==> config.mk <==
export PLATFORM = asap7
export DESIGN_NAME = kaktovik_scan_driver
export DESIGN_NICKNAME = d
export VERILOG_FILES = /design/src/rtl/kaktovik_scan_driver.sv
export SDC_FILE = /design/constraint.sdc
export NUM_CORES = 1
export LEC_CHECK = 0
export BUFFER_PORTS_ARGS = -buffer_cell BUFx2_ASAP7_75t_R
export CELL_PAD_IN_SITES_DETAIL_PLACEMENT = 1
export CELL_PAD_IN_SITES_GLOBAL_PLACEMENT = 2
export CORE_AREA = 1 1 13 13.2
export CORNER = TC
export CTS_CLUSTER_DIAMETER = 40
export DETAILED_ROUTE_END_ITERATION = 16
export DIE_AREA = 0 0 14 14.2
export MAX_ROUTING_LAYER = M5
export PLACE_DENSITY = 0.94
export SYNTH_ARGS = -nofsm -noshare
export SYNTH_HDL_FRONTEND = slang
export SYNTH_SLANG_ARGS = --single-unit
==> constraint.sdc <==
# times in ps, capacitances in fF
create_clock -name clk -period 1043 [get_ports clk]
set_input_delay 104.3 -clock clk [delete_from_list [all_inputs] [get_ports clk]]
set_output_delay 104.3 -clock clk [all_outputs]
set_load 2 [all_outputs]
==> src/rtl/kaktovik_scan_driver.sv <==
// Binary-to-base-20 converter and multiplexed digit scanner feeding kaktovik_decoder instances.
// Optional leading-zero blanking: define KAKTOVIK_LZB_EN.
module kaktovik_scan_driver #(
   parameter int WIDTH    = 16,
   parameter int NDIGITS  = 4,
   parameter int SCAN_DIV = 1024
) (
   input  logic               clk,
   input  logic               rst,
   input  logic [WIDTH-1:0]   in_data,
   input  logic               in_valid,
   output logic               in_ready,
   output logic               busy,
   output logic               ovf,
   output logic [4:0]         dig_value,
   output logic [NDIGITS-1:0] dig_sel,
   output logic               dig_rbi
);

   localparam int KW = (NDIGITS > 1) ? $clog2(NDIGITS) : 1;
   localparam int BW = $clog2(WIDTH);
   localparam int PW = (SCAN_DIV > 1) ? $clog2(SCAN_DIV) : 1;

   localparam logic [0:0] ST_IDLE = 1'b0;
   localparam logic [0:0] ST_CONV = 1'b1;

   localparam logic [KW-1:0]      K_LAST = KW'(NDIGITS - 1);
   localparam logic [BW-1:0]      B_LAST = BW'(WIDTH - 1);
   localparam logic [PW-1:0]      P_LAST = PW'(SCAN_DIV - 1);
   localparam logic [NDIGITS-1:0] SEL_MS = NDIGITS'(1) << (NDIGITS - 1);

   // Handshake: a word transfers on a rising edge where in_valid and in_ready are both 1;
   // in_ready is high exactly when the FSM is idle, so nothing is ever queued.
   logic [0:0]       state;
   logic [WIDTH-1:0] dividend;
   logic [4:0]       rem;
   logic [BW-1:0]    bitcnt;
   logic [KW-1:0]    k;
   logic [4:0]       shadow [NDIGITS];
   logic [4:0]       disp   [NDIGITS];
   logic             ovf_q;

   logic [5:0]       r;
   logic             q_bit;
   logic [4:0]       rem_n;
   logic [WIDTH-1:0] div_n;
   logic             digit_done;
   logic             conv_done;
   logic             ovf_n;
   logic [4:0]       disp_n [NDIGITS];

   assign in_ready = (state == ST_IDLE);
   assign busy     = (state == ST_CONV);
   assign ovf      = ovf_q;

   // One restoring-division step per cycle; dividend doubles as the quotient shift register.
   always_comb begin
      r          = {rem, dividend[WIDTH-1]};
      q_bit      = (r >= 6'd20);
      rem_n      = q_bit ? 5'(r - 6'd20) : r[4:0];
      div_n      = {dividend[WIDTH-2:0], q_bit};
      digit_done = (bitcnt == B_LAST);
      conv_done  = digit_done && (k == K_LAST);
      ovf_n      = (div_n != '0);
      for (int i = 0; i < NDIGITS; i++) begin
         if (ovf_n)
            disp_n[i] = 5'd30;
         else if (KW'(i) == k)
            disp_n[i] = rem_n;
         else
            disp_n[i] = shadow[i];
      end
   end

   always_ff @(posedge clk or posedge rst) begin
      if (rst) begin
         state    <= ST_IDLE;
         dividend <= '0;
         rem      <= '0;
         bitcnt   <= '0;
         k        <= '0;
         ovf_q    <= 1'b0;
         for (int i = 0; i < NDIGITS; i++) begin
            shadow[i] <= '0;
            disp[i]   <= '0;
         end
      end else begin
         case (state)
            ST_IDLE: begin
               if (in_valid) begin
                  dividend <= in_data;
                  rem      <= '0;
                  bitcnt   <= '0;
                  k        <= '0;
                  state    <= ST_CONV;
               end
            end
            default: begin
               dividend <= div_n;
               if (digit_done) begin
                  shadow[k] <= rem_n;
                  rem       <= '0;
                  bitcnt    <= '0;
                  k         <= k + KW'(1);
                  if (conv_done) begin
                     // Display registers change only here, so the old value stays up all conversion.
                     ovf_q <= ovf_n;
                     for (int i = 0; i < NDIGITS; i++)
                        disp[i] <= disp_n[i];
                     k     <= '0;
                     state <= ST_IDLE;
                  end
               end else begin
                  rem    <= rem_n;
                  bitcnt <= bitcnt + BW'(1);
               end
            end
         endcase
      end
   end

   logic [PW-1:0]      pre;
   logic [KW-1:0]      sel_idx;
   logic               wrap;
   logic [KW-1:0]      idx_n;
   logic [NDIGITS-1:0] sel_n;
   logic               rbi_n;

   always_comb begin
      wrap = (pre == P_LAST);
      if (!wrap)
         idx_n = sel_idx;
      else if (sel_idx == '0)
         idx_n = K_LAST;
      else
         idx_n = sel_idx - KW'(1);
      sel_n        = '0;
      sel_n[idx_n] = 1'b1;
   end

`ifdef KAKTOVIK_LZB_EN
   // live[i]: digit i or something more significant is nonzero; digit 0 always shows.
   logic [NDIGITS-1:0] live;
   always_comb begin : lzb_scan
      logic acc;
      acc  = 1'b0;
      live = '0;
      for (int i = NDIGITS - 1; i >= 0; i--) begin
         acc     = acc | (disp[i] != 5'd0);
         live[i] = acc | (i == 0);
      end
   end
   assign rbi_n = live[idx_n];
`else
   assign rbi_n = 1'b1;
`endif

   always_ff @(posedge clk or posedge rst) begin
      if (rst) begin
         pre       <= '0;
         sel_idx   <= K_LAST;
         dig_sel   <= SEL_MS;
         dig_value <= '0;
         dig_rbi   <= 1'b1;
      end else begin
         pre       <= wrap ? '0 : pre + PW'(1);
         sel_idx   <= idx_n;
         dig_sel   <= sel_n;
         dig_value <= disp[idx_n];
         dig_rbi   <= rbi_n;
      end
   end

endmodule
==> results of run 1 <==
[power by group through the flow]
stage                     sequential, mW  combinational, mW  clock, mW
final                              0.170              0.105     0.0576
after global placement             0.172              0.103          0
after floorplan                    0.166             0.0934          0
after detailed placement           0.173              0.105          0
after CTS                          0.170              0.105     0.0585
after global routing               0.173              0.111     0.0617
[placed cells by master, fill, tap and decap left out, types with 6 or more instances in the layout]
cell type | synthesis | routed
AND3x1 | 12 | 12
OAI22x1 | 7 | 7
BUFx2 | 18 | 30
NAND2x1 | 40 | 40
BUFx4 | 0 | 9
OA211x2 | 21 | 21
AND5x1 | 6 | 6
AOI22x1 | 6 | 6
OAI21x1 | 7 | 7
OR2x2 | 7 | 7
OR4x1 | 19 | 19
TIEHIx1 | 1 | 86
AOI21x1 | 29 | 29
DFFASRHQNx1 | 85 | 85
XOR2x2 | 6 | 6
OA21x2 | 25 | 25
AO21x1 | 16 | 16
AND4x1 | 9 | 9
NOR2x1 | 9 | 9
AND2x2 | 10 | 10
INVx1 | 35 | 34
OR3x1 | 31 | 31
[worst min path at each step]
stage	end	depth (start not counted)
final	dig_value[2]	2
after global routing	dig_value[2]	2
after CTS	dig_value[2]	2
after detailed placement	pre[0]	0
after global placement	pre[0]	0
after floorplan	pre[0]	0
[per-layer routing]
layer / global-route usage (%) / wire (µm) / vias up
M6: - / 0 / 0
M3: 16.6 / 652 / 192
M2: 18.0 / 484 / 2508
M5: 2.63 / 35 / 0
M1: - / - / 1600
M7: - / 0 / -
M4: 1.56 / 64 / 34
[kinds of logic (layout without fill, tap and decap cells)]
| logic type | after synthesis | in the layout | synth area share [%] |
|---|---|---|---|
| other cells | 1 | 86 | 0.0677 |
| flops | 85 | 85 | 49.9 |
| compound gates | 116 | 116 | 20.4 |
| xor+xnor | 10 | 10 | 2.48 |
| buf+inv | 60 | 82 | 5.80 |
| simple gates | 148 | 148 | 21.3 |
[critical path, cell delays in order (launching register included)]
cell	delay (ps)
DFFASRHQNx1	133
INVx1	128
BUFx2	56
[final cells by class]
type	count	area, µm²	share of cell area [%]
repair buffers	31	2.27	3.13
clock inverters	6	0.569	0.783
well taps	88	2.57	3.53
flip-flops and latches	85	32.2	44.4
clock buffers	10	1.09	1.51
inverters	35	1.55	2.13
multi-input cells	274	28.6	39.4
tie cells	86	3.76	5.18
[registers in the layout, summed over array words and instances, names as in the netlist]
name,count
pre,10
bitcnt,4
dividend,16
dig_sel,4
ovf,1
shadow,15
busy,1
rem,5
sel_idx,2
disp,20
dig_value,5
k,2
==> flow_summary.toml, run 1 <==
[run_status]
outcome = "complete, no violations"

[routing]
drt_iter0_markers = 116
wl_um = 1240
via_per_inst = 7.05
drcViolationCount = 0
wl_per_cell_um = 2.01
first_pass_iters = 2
antenna_left = 0
vias = 4334

[die]
coreArea_um2 = 142
rows = 44
die_y_um = 14.2
die_w_um = 14
start_util_pct = 45.6
io_pins = 32
dieArea_um2 = 199

[sta]
fmax_mhz = 2030
slew_viol_final = 0
fin_crit_sh_pct = 47.3
fin_crit_ps = 493
hold_slack_ps = 45.5
hold_viol_final = 0
setup-violations-final = 0
timing.final.ws_setup_ps = 550
setup_tns_ps = 0
grt_setup_unrepaired = "false"
skew_ps = 4.44
tightest_slew_ps = 272
relSlewSlack_pct = 15.1

[global_route]
grt_pass1_vias = 4125
grt_max_degree = 73
gr-total-overflow = 0
grt_pass1_wl_um = 2030
grt_usage_pct = 10.4

[synthesis]
seq_area_frac_synth_pct = 49.9
synth_most_common_cell = "DFFASRHQNx1"
synth_area_leaders = "DFFASRHQNx1 (50%), NAND2x1 (5.4%), AOI21x1 (5.2%)"
ys_types = 30
synth_cells = 420
synth-seq-cells = 85
yosys_warnings = 1
syn_area_um2 = 64.6
ys_top_cells_by_count = "DFFASRHQNx1 (85), NAND2x1 (40), INVx1 (35)"
synth.largest_area_cell = "DFFASRHQNx1"
async_flop_share_pct = 100
syn_avg_cell_area_um2 = 0.154
synth_top_area_share_pct = 49.9
ys.flop_type = "DFFASRHQNx1"

[clock_tree]
clkTransAtPathRegs_ps = 27
cts_hold_buf = 0
clk_path_buf_depth = 2
cts_sinks = 85
cts_tree = "done"
cts_setup_buffers = 0
cts-buffers-inserted = 9
ctsResizeCount = 0
insertion_delay_ps = 65
cts_root_buffer = "BUFx4"
htreeDepth = 3

[critical_path]
worstSetupPathType = "flip-flop to primary output"
worstSetupEndpoint = "busy"
cp-end-kind = "primary output"
cp_data_required_time_ps = 939
cp_max_fo = 27
crit_arrival_ps = 389
critPathLaunch = "busy"
reg2reg_setup_slack_ps = 630
reg2regPathDepth = 5
reg2reg_from = "busy"
cp-start-kind = "flip-flop"
r2r-end = "disp[15]"

[power_and_ir_drop]
pwr-share-clk_pct = 17.3
p_switching_mw = 0.122
power_per_cell_area_nw_per_um2 = 4590
vdd_drop_max_v = 0.00107
leakage_nw = 47.9
power_mw = 0.333
swShare_pct = 36.8
seqPwrFrac_pct = 51.2
p_comb_share_pct = 31.5
intPower_mw = 0.211

[layout]
layout.nets = 541
finalNonFillerCells = 615
drive_gt1_share_pct = 23.9
nFillCells = 923
syn_to_final_growth_pct = 12.4
diodes = 0
design_area_um2 = 72.6
post-route-util_pct = 51.2

[placement]
post-dp-hpwl_um = 890
routabilityCongestion = 0.573
dpl_cell_area_um2 = 71.0
io_buffer_count = 30
post-place-ws_ps = 624
place_inst = 599

[run]
drv_cap = 0

[min_path]
hold_path.class = "primary input to asynchronous set/reset pin"
No activity file was read; power rests on OpenSTA's default activity.
==> inputs of run 2 (changes only) <==
ABC_AREA = 1   (was default)
CORE_AREA = 1 1 14.1 14.3   (was 1 1 13 13.2)
DIE_AREA = 0 0 15.1 15.3   (was 0 0 14 14.2)
PLACE_DENSITY = 0.84   (was 0.94)
clock period = 400 ps   (was 1043 ps; I/O delays follow)
==> run 2 against run 1 <==
Design area rose by 0.94%. Wire length fell by 9.4%. Clock skew rose by 0.27 ps. Critical path type is now flip-flop to flip-flop. Via count fell by 11%.
==> flow_summary.toml, run 2 <==
[die]
coreArea_um2 = 169
die_w_um = 15.1
rows = 48
die_y_um = 15.3
dieArea_um2 = 231
io_pins = 32
start_util_pct = 37.8

[routing]
first_pass_iters = 4
wl_m3_um = 559
wl_m2_um = 476
antenna_left = 0
wl_um = 1120
vias = 3878
wl_per_cell_um = 1.78
via_per_inst = 6.16
drcViolationCount = 0
drt_iter0_markers = 117
wl_m4_um = 58

[clock_tree]
cts_tree = "done"
cts_root_buffer = "BUFx4"
clkTransAtPathRegs_ps = 26
ctsResizeCount = 0
htreeDepth = 3
cts_setup_buffers = 0
cts-buffers-inserted = 9
cts_sinks = 87
insertion_delay_ps = 65
clk_path_buf_depth = 2

[layout]
regMostFlops = "disp"
nFillCells = 1074
diodes = 0
largest_register_ffs = 20
drive_gt1_share_pct = 21.9
layout_commonest_cell = "TIEHIx1"
top_regs = "disp (20), shadow (17), dividend (16)"
layout.nets = 549
most-common-layout-cells = "TIEHIx1 (88), DFFASRHQNx1 (87), INVx1 (56)"
syn_to_final_growth_pct = 14.6

[run_status]
outcome = "complete, no violations"

[synthesis]
synth_top_area_share_pct = 51.5
synth_most_common_cell = "DFFASRHQNx1"
synth.largest_area_cell = "DFFASRHQNx1"
ys.flop_type = "DFFASRHQNx1"
synth_cells = 413
synth-seq-cells = 87
async_flop_share_pct = 100
synth_area_leaders = "DFFASRHQNx1 (52%), AOI21x1 (7.7%), AO21x1 (4.2%)"
ys_types = 30
ys_top_cells_by_count = "DFFASRHQNx1 (87), INVx1 (57), AOI21x1 (42)"
syn_area_um2 = 64.0
seq_area_frac_synth_pct = 51.5
yosys_warnings = 1
syn_avg_cell_area_um2 = 0.155

[global_route]
grt_max_degree = 64
grt_pass1_wl_um = 1890
gr-total-overflow = 0
grt_usage_pct = 8.32
grt_pass1_vias = 3802

[power_and_ir_drop]
power_per_cell_area_nw_per_um2 = 13000
vdd_drop_max_v = 0.00318
power_mw = 0.952
leakage_nw = 45.3

[sta]
tightest_slew_ps = 149
slew_viol_final = 0
fin_crit_sh_pct = 74.5
fin_crit_ps = 298
hold_viol_final = 0
grt_setup_unrepaired = "false"
skew_ps = 4.71
fmax_mhz = 3350
setup_tns_ps = 0
relSlewSlack_pct = 53.4
setup-violations-final = 0

[placement]
post-dp-hpwl_um = 847
routabilityCongestion = 0.601
io_buffer_count = 30

[critical_path]
crit_arrival_ps = 344
cp_data_required_time_ps = 446
worstSetupPathType = "flip-flop to flip-flop"
cp-end-kind = "flip-flop"
cp-start-kind = "flip-flop"
cp_max_fo = 12

[run]
drv_cap = 0

[min_path]
hold_path.class = "primary input to flip-flop"
-- run 2: changes by cell type after synthesis, sizes merged, moves of 13 or more --
| cell | delta |
|---|---|
| AOI21 | +13 |
| INV | +27 |
| OR4 | -19 |
| OA211 | -21 |
| AO21 | +15 |
| AND2 | +13 |
| NOR2 | +24 |
| AO22 | +15 |
| OR3 | -30 |
| NAND2 | -15 |
-- run 2: final timing paths --
kind                       startpoint            to  slack, ps  cells past startpoint
max in group asynchronous         rst    shadow[19]        274                      4
min in group asynchronous         rst  dig_value[1]         11                      3
hold / removal             in_data[9]   dividend[9]          9                      3
setup / recovery               pre[0]    dig_sel[3]        102                      6
hold reg to reg             shadow[7]       disp[7]         57                      1
setup reg to reg               pre[0]    dig_sel[3]        102                      6
-- run 2: what timing repair did --
item                                    in CTS  in global routing
endpoints found under the setup margin       0                  0
hold buffers                                 2                  0
hold endpoints to repair                    22                  0
-- run 2: area by class of cell --
cell class / count / area [µm²] / area share (%)
Clock buffer: 13 / 1.47 / 2.01
Clock inverter: 2 / 0.160 / 0.219
Inverter: 62 / 2.95 / 4.02
Multi-Input combinational cell: 246 / 26.4 / 36.0
Sequential cell: 87 / 33.0 / 45.0
Tap cell: 96 / 2.80 / 3.82
Tie cell: 88 / 3.85 / 5.25
Timing Repair Buffer: 36 / 2.74 / 3.74
-- run 2: logic make-up after synthesis --
group           Yosys count  share of synthesized area, %
buf+inv                  79                          7.18
flops                    87                          51.5
other cells               1                        0.0684
simple gates            103                          15.7
xor+xnor                  9                          2.26
compound gates          134                          23.3
-- run 2: critical path, stage by stage, from the launching register on --
cell,delay [ps]
DFFASRHQNx1,74
NOR2x2,29
NAND2x2,24
NOR2x2,22
NAND3x1,71
NAND2x1,37
NOR2x1,18
-- run 2: report_power, final --
part           leakage, nW  total (mW)  switching, mW  internal (mW)
Combinational         28.7       0.379          0.201          0.178
Clock                 2.00       0.153         0.0842         0.0685
Sequential            14.5       0.421         0.0641          0.357
-- run 2: metal layers --
layer | track usage [%] | vias up | share of wire [%]
M1 | - | 1502 | -
M2 | 15.1 | 2211 | 42
M3 | 12.5 | 142 | 50
M4 | 1.49 | 23 | 5.2
M5 | 2.18 | 0 | 2.4
M6 | - | 0 | 0
M7 | - | - | 0
-- run 2: stage by stage --
stage	util [%]	worst slack (ps)	hold slack [ps]	instances	area, µm²
after global placement	42.2	107	56.2	613	71.5
after detailed placement	42.2	100	57.0	613	71.5
final	43.3	102	9.03	630	73.3
after CTS	43.3	101	5.95	630	73.3
after floorplan	-	24.4	53.6	500	67.8
after global routing	43.3	87.8	4.18	630	73.3
==> inputs of run 3 (changes only) <==
CORE_AREA = 1 1 13.3 13.5   (was 1 1 14.1 14.3)
DIE_AREA = 0 0 14.3 14.5   (was 0 0 15.1 15.3)
PLACE_DENSITY = 0.89   (was 0.84)
clock period = 310 ps   (was 400 ps; I/O delays follow)
==> run 3 against run 2 <==
Hold slack got worse by 0.99 ps. Critical path type unchanged. Setup slack got worse by 89 ps. Design area rose by 2.3%. Largest power group unchanged. Critical endpoint is now dig_value[2]. Final cell count up 3.0%. Largest cell class unchanged. Highest routed layer unchanged.
==> flow_summary.toml, run 3 (synthesis gave the netlist of run 2 again) <==
[layout]
diodes = 0
regMostFlops = "disp"
post-route-util_pct = 49.3
syn_to_final_growth_pct = 17.3
largest_register_ffs = 20
layout_commonest_cell = "TIEHIx1"
nFillCells = 1003
layout.nets = 571
drive_gt1_share_pct = 25.1
top_regs = "disp (20), shadow (17), dividend (16)"
most-common-layout-cells = "TIEHIx1 (88), DFFASRHQNx1 (87), INVx1 (56)"

[die]
io_pins = 32
rows = 46
start_util_pct = 42.0
dieArea_um2 = 207
coreArea_um2 = 152
die_w_um = 14.3
die_y_um = 14.5

[sta]
setup-violations-final = 0
fin_crit_sh_pct = 95.8
skew_ps = 4.48
slew_viol_final = 0
hold_viol_final = 0
fmax_mhz = 3370
timing.final.ws_setup_ps = 12.9
grt_setup_unrepaired = "false"
fin_crit_ps = 297
tightest_slew_ps = 160
setup_tns_ps = 0
relSlewSlack_pct = 49.9

[routing]
drcViolationCount = 0
drt_iter0_markers = 104
antenna_left = 0
vias = 4029
via_per_inst = 6.21
first_pass_iters = 3
wl_um = 1180
wl_per_cell_um = 1.82

[critical_path]
crit_arrival_ps = 343
cp-start-kind = "flip-flop"
cp_data_required_time_ps = 356
cp_max_fo = 7
worstSetupPathType = "flip-flop to flip-flop"
cp-end-kind = "flip-flop"

[placement]
io_buffer_count = 30
post-place-ws_ps = 13.5
routabilityCongestion = 0.594
post-dp-hpwl_um = 888

[power_and_ir_drop]
power_per_cell_area_nw_per_um2 = 16700
leakage_nw = 47.5
vdd_drop_max_v = 0.00351

[clock_tree]
insertion_delay_ps = 65
cts_setup_buffers = 0
cts-buffers-inserted = 9
clkTransAtPathRegs_ps = 26
cts_root_buffer = "BUFx4"
cts_sinks = 87
cts_tree = "done"
clk_path_buf_depth = 2
htreeDepth = 3

[global_route]
grt_pass1_vias = 4083
gr-total-overflow = 0
grt_max_degree = 34
grt_usage_pct = 9.75
grt_pass1_wl_um = 2010

[min_path]
hold_path.class = "primary input to flip-flop"

[run_status]
outcome = "complete, no violations"

[run]
drv_cap = 0
-- run 3: metal layers --
metal | part of all wire (%) | up-vias | global-route usage (%) | wire length [µm]
M7 | 0 | - | - | 0
M4 | 3.7 | 26 | 1.66 | 44
M5 | 2.4 | 0 | 2.19 | 28
M2 | 40 | 2345 | 16.2 | 469
M3 | 54 | 111 | 16.3 | 637
M6 | 0 | 0 | - | 0
M1 | - | 1547 | - | -
-- run 3: through the flow --
step                      area [µm²]  hold slack (ps)  power, mW  cells
after floorplan                 67.8             44.6      0.972    500
after global placement          72.0             56.1       1.05    616
after detailed placement        72.0             58.4       1.06    616
after CTS                       74.8            0.254       1.26    645
after global routing            75.0             2.18       1.31    649
final                           75.0             8.04       1.25    649
-- run 3: final timing paths --
kind                       slack [ps]            to  startpoint  cells past startpoint
setup / recovery                   13  dig_value[2]      pre[0]                      7
hold / removal                      8   dividend[0]  in_data[0]                      3
setup reg to reg                   13  dig_value[2]      pre[0]                      7
hold reg to reg                    59       disp[7]   shadow[7]                      1
max in group asynchronous         188     shadow[9]         rst                      4
min in group asynchronous          11  dig_value[4]         rst                      3
-- run 3: cell type report --
cell class	count	area (µm²)	area share (%)
flip-flops and latches	87	33.0	43.9
clock buffers	14	1.62	2.16
inverters	62	2.95	3.92
multi-input cells	246	26.4	35.1
well taps	92	2.68	3.57
repair buffers	58	4.45	5.93
tie cells	88	3.85	5.13
clock inverters	2	0.146	0.194
-- run 3: timing repair --
action,CTS,global route
gates resized for setup,0,0
hold endpoints to repair,21,4
hold buffers,13,4
-- run 3: worst max-delay path, stage by stage, from the launching register on --
cell	delay (ps)
DFFASRHQNx1	77
NOR2x2	30
AND2x4	28
NAND2x2	20
NOR2x2	16
AOI21x1	55
OAI21x1	32
NAND2x2	18
-- run 3: report_power, final --
| part | internal (mW) | switching (mW) | leakage [nW] |
|---|---|---|---|
| Clock | 0.0961 | 0.110 | 2.15 |
| Combinational | 0.237 | 0.265 | 30.8 |
| Sequential | 0.460 | 0.0826 | 14.5 |
| Total | 0.794 | 0.458 | 47.5 |
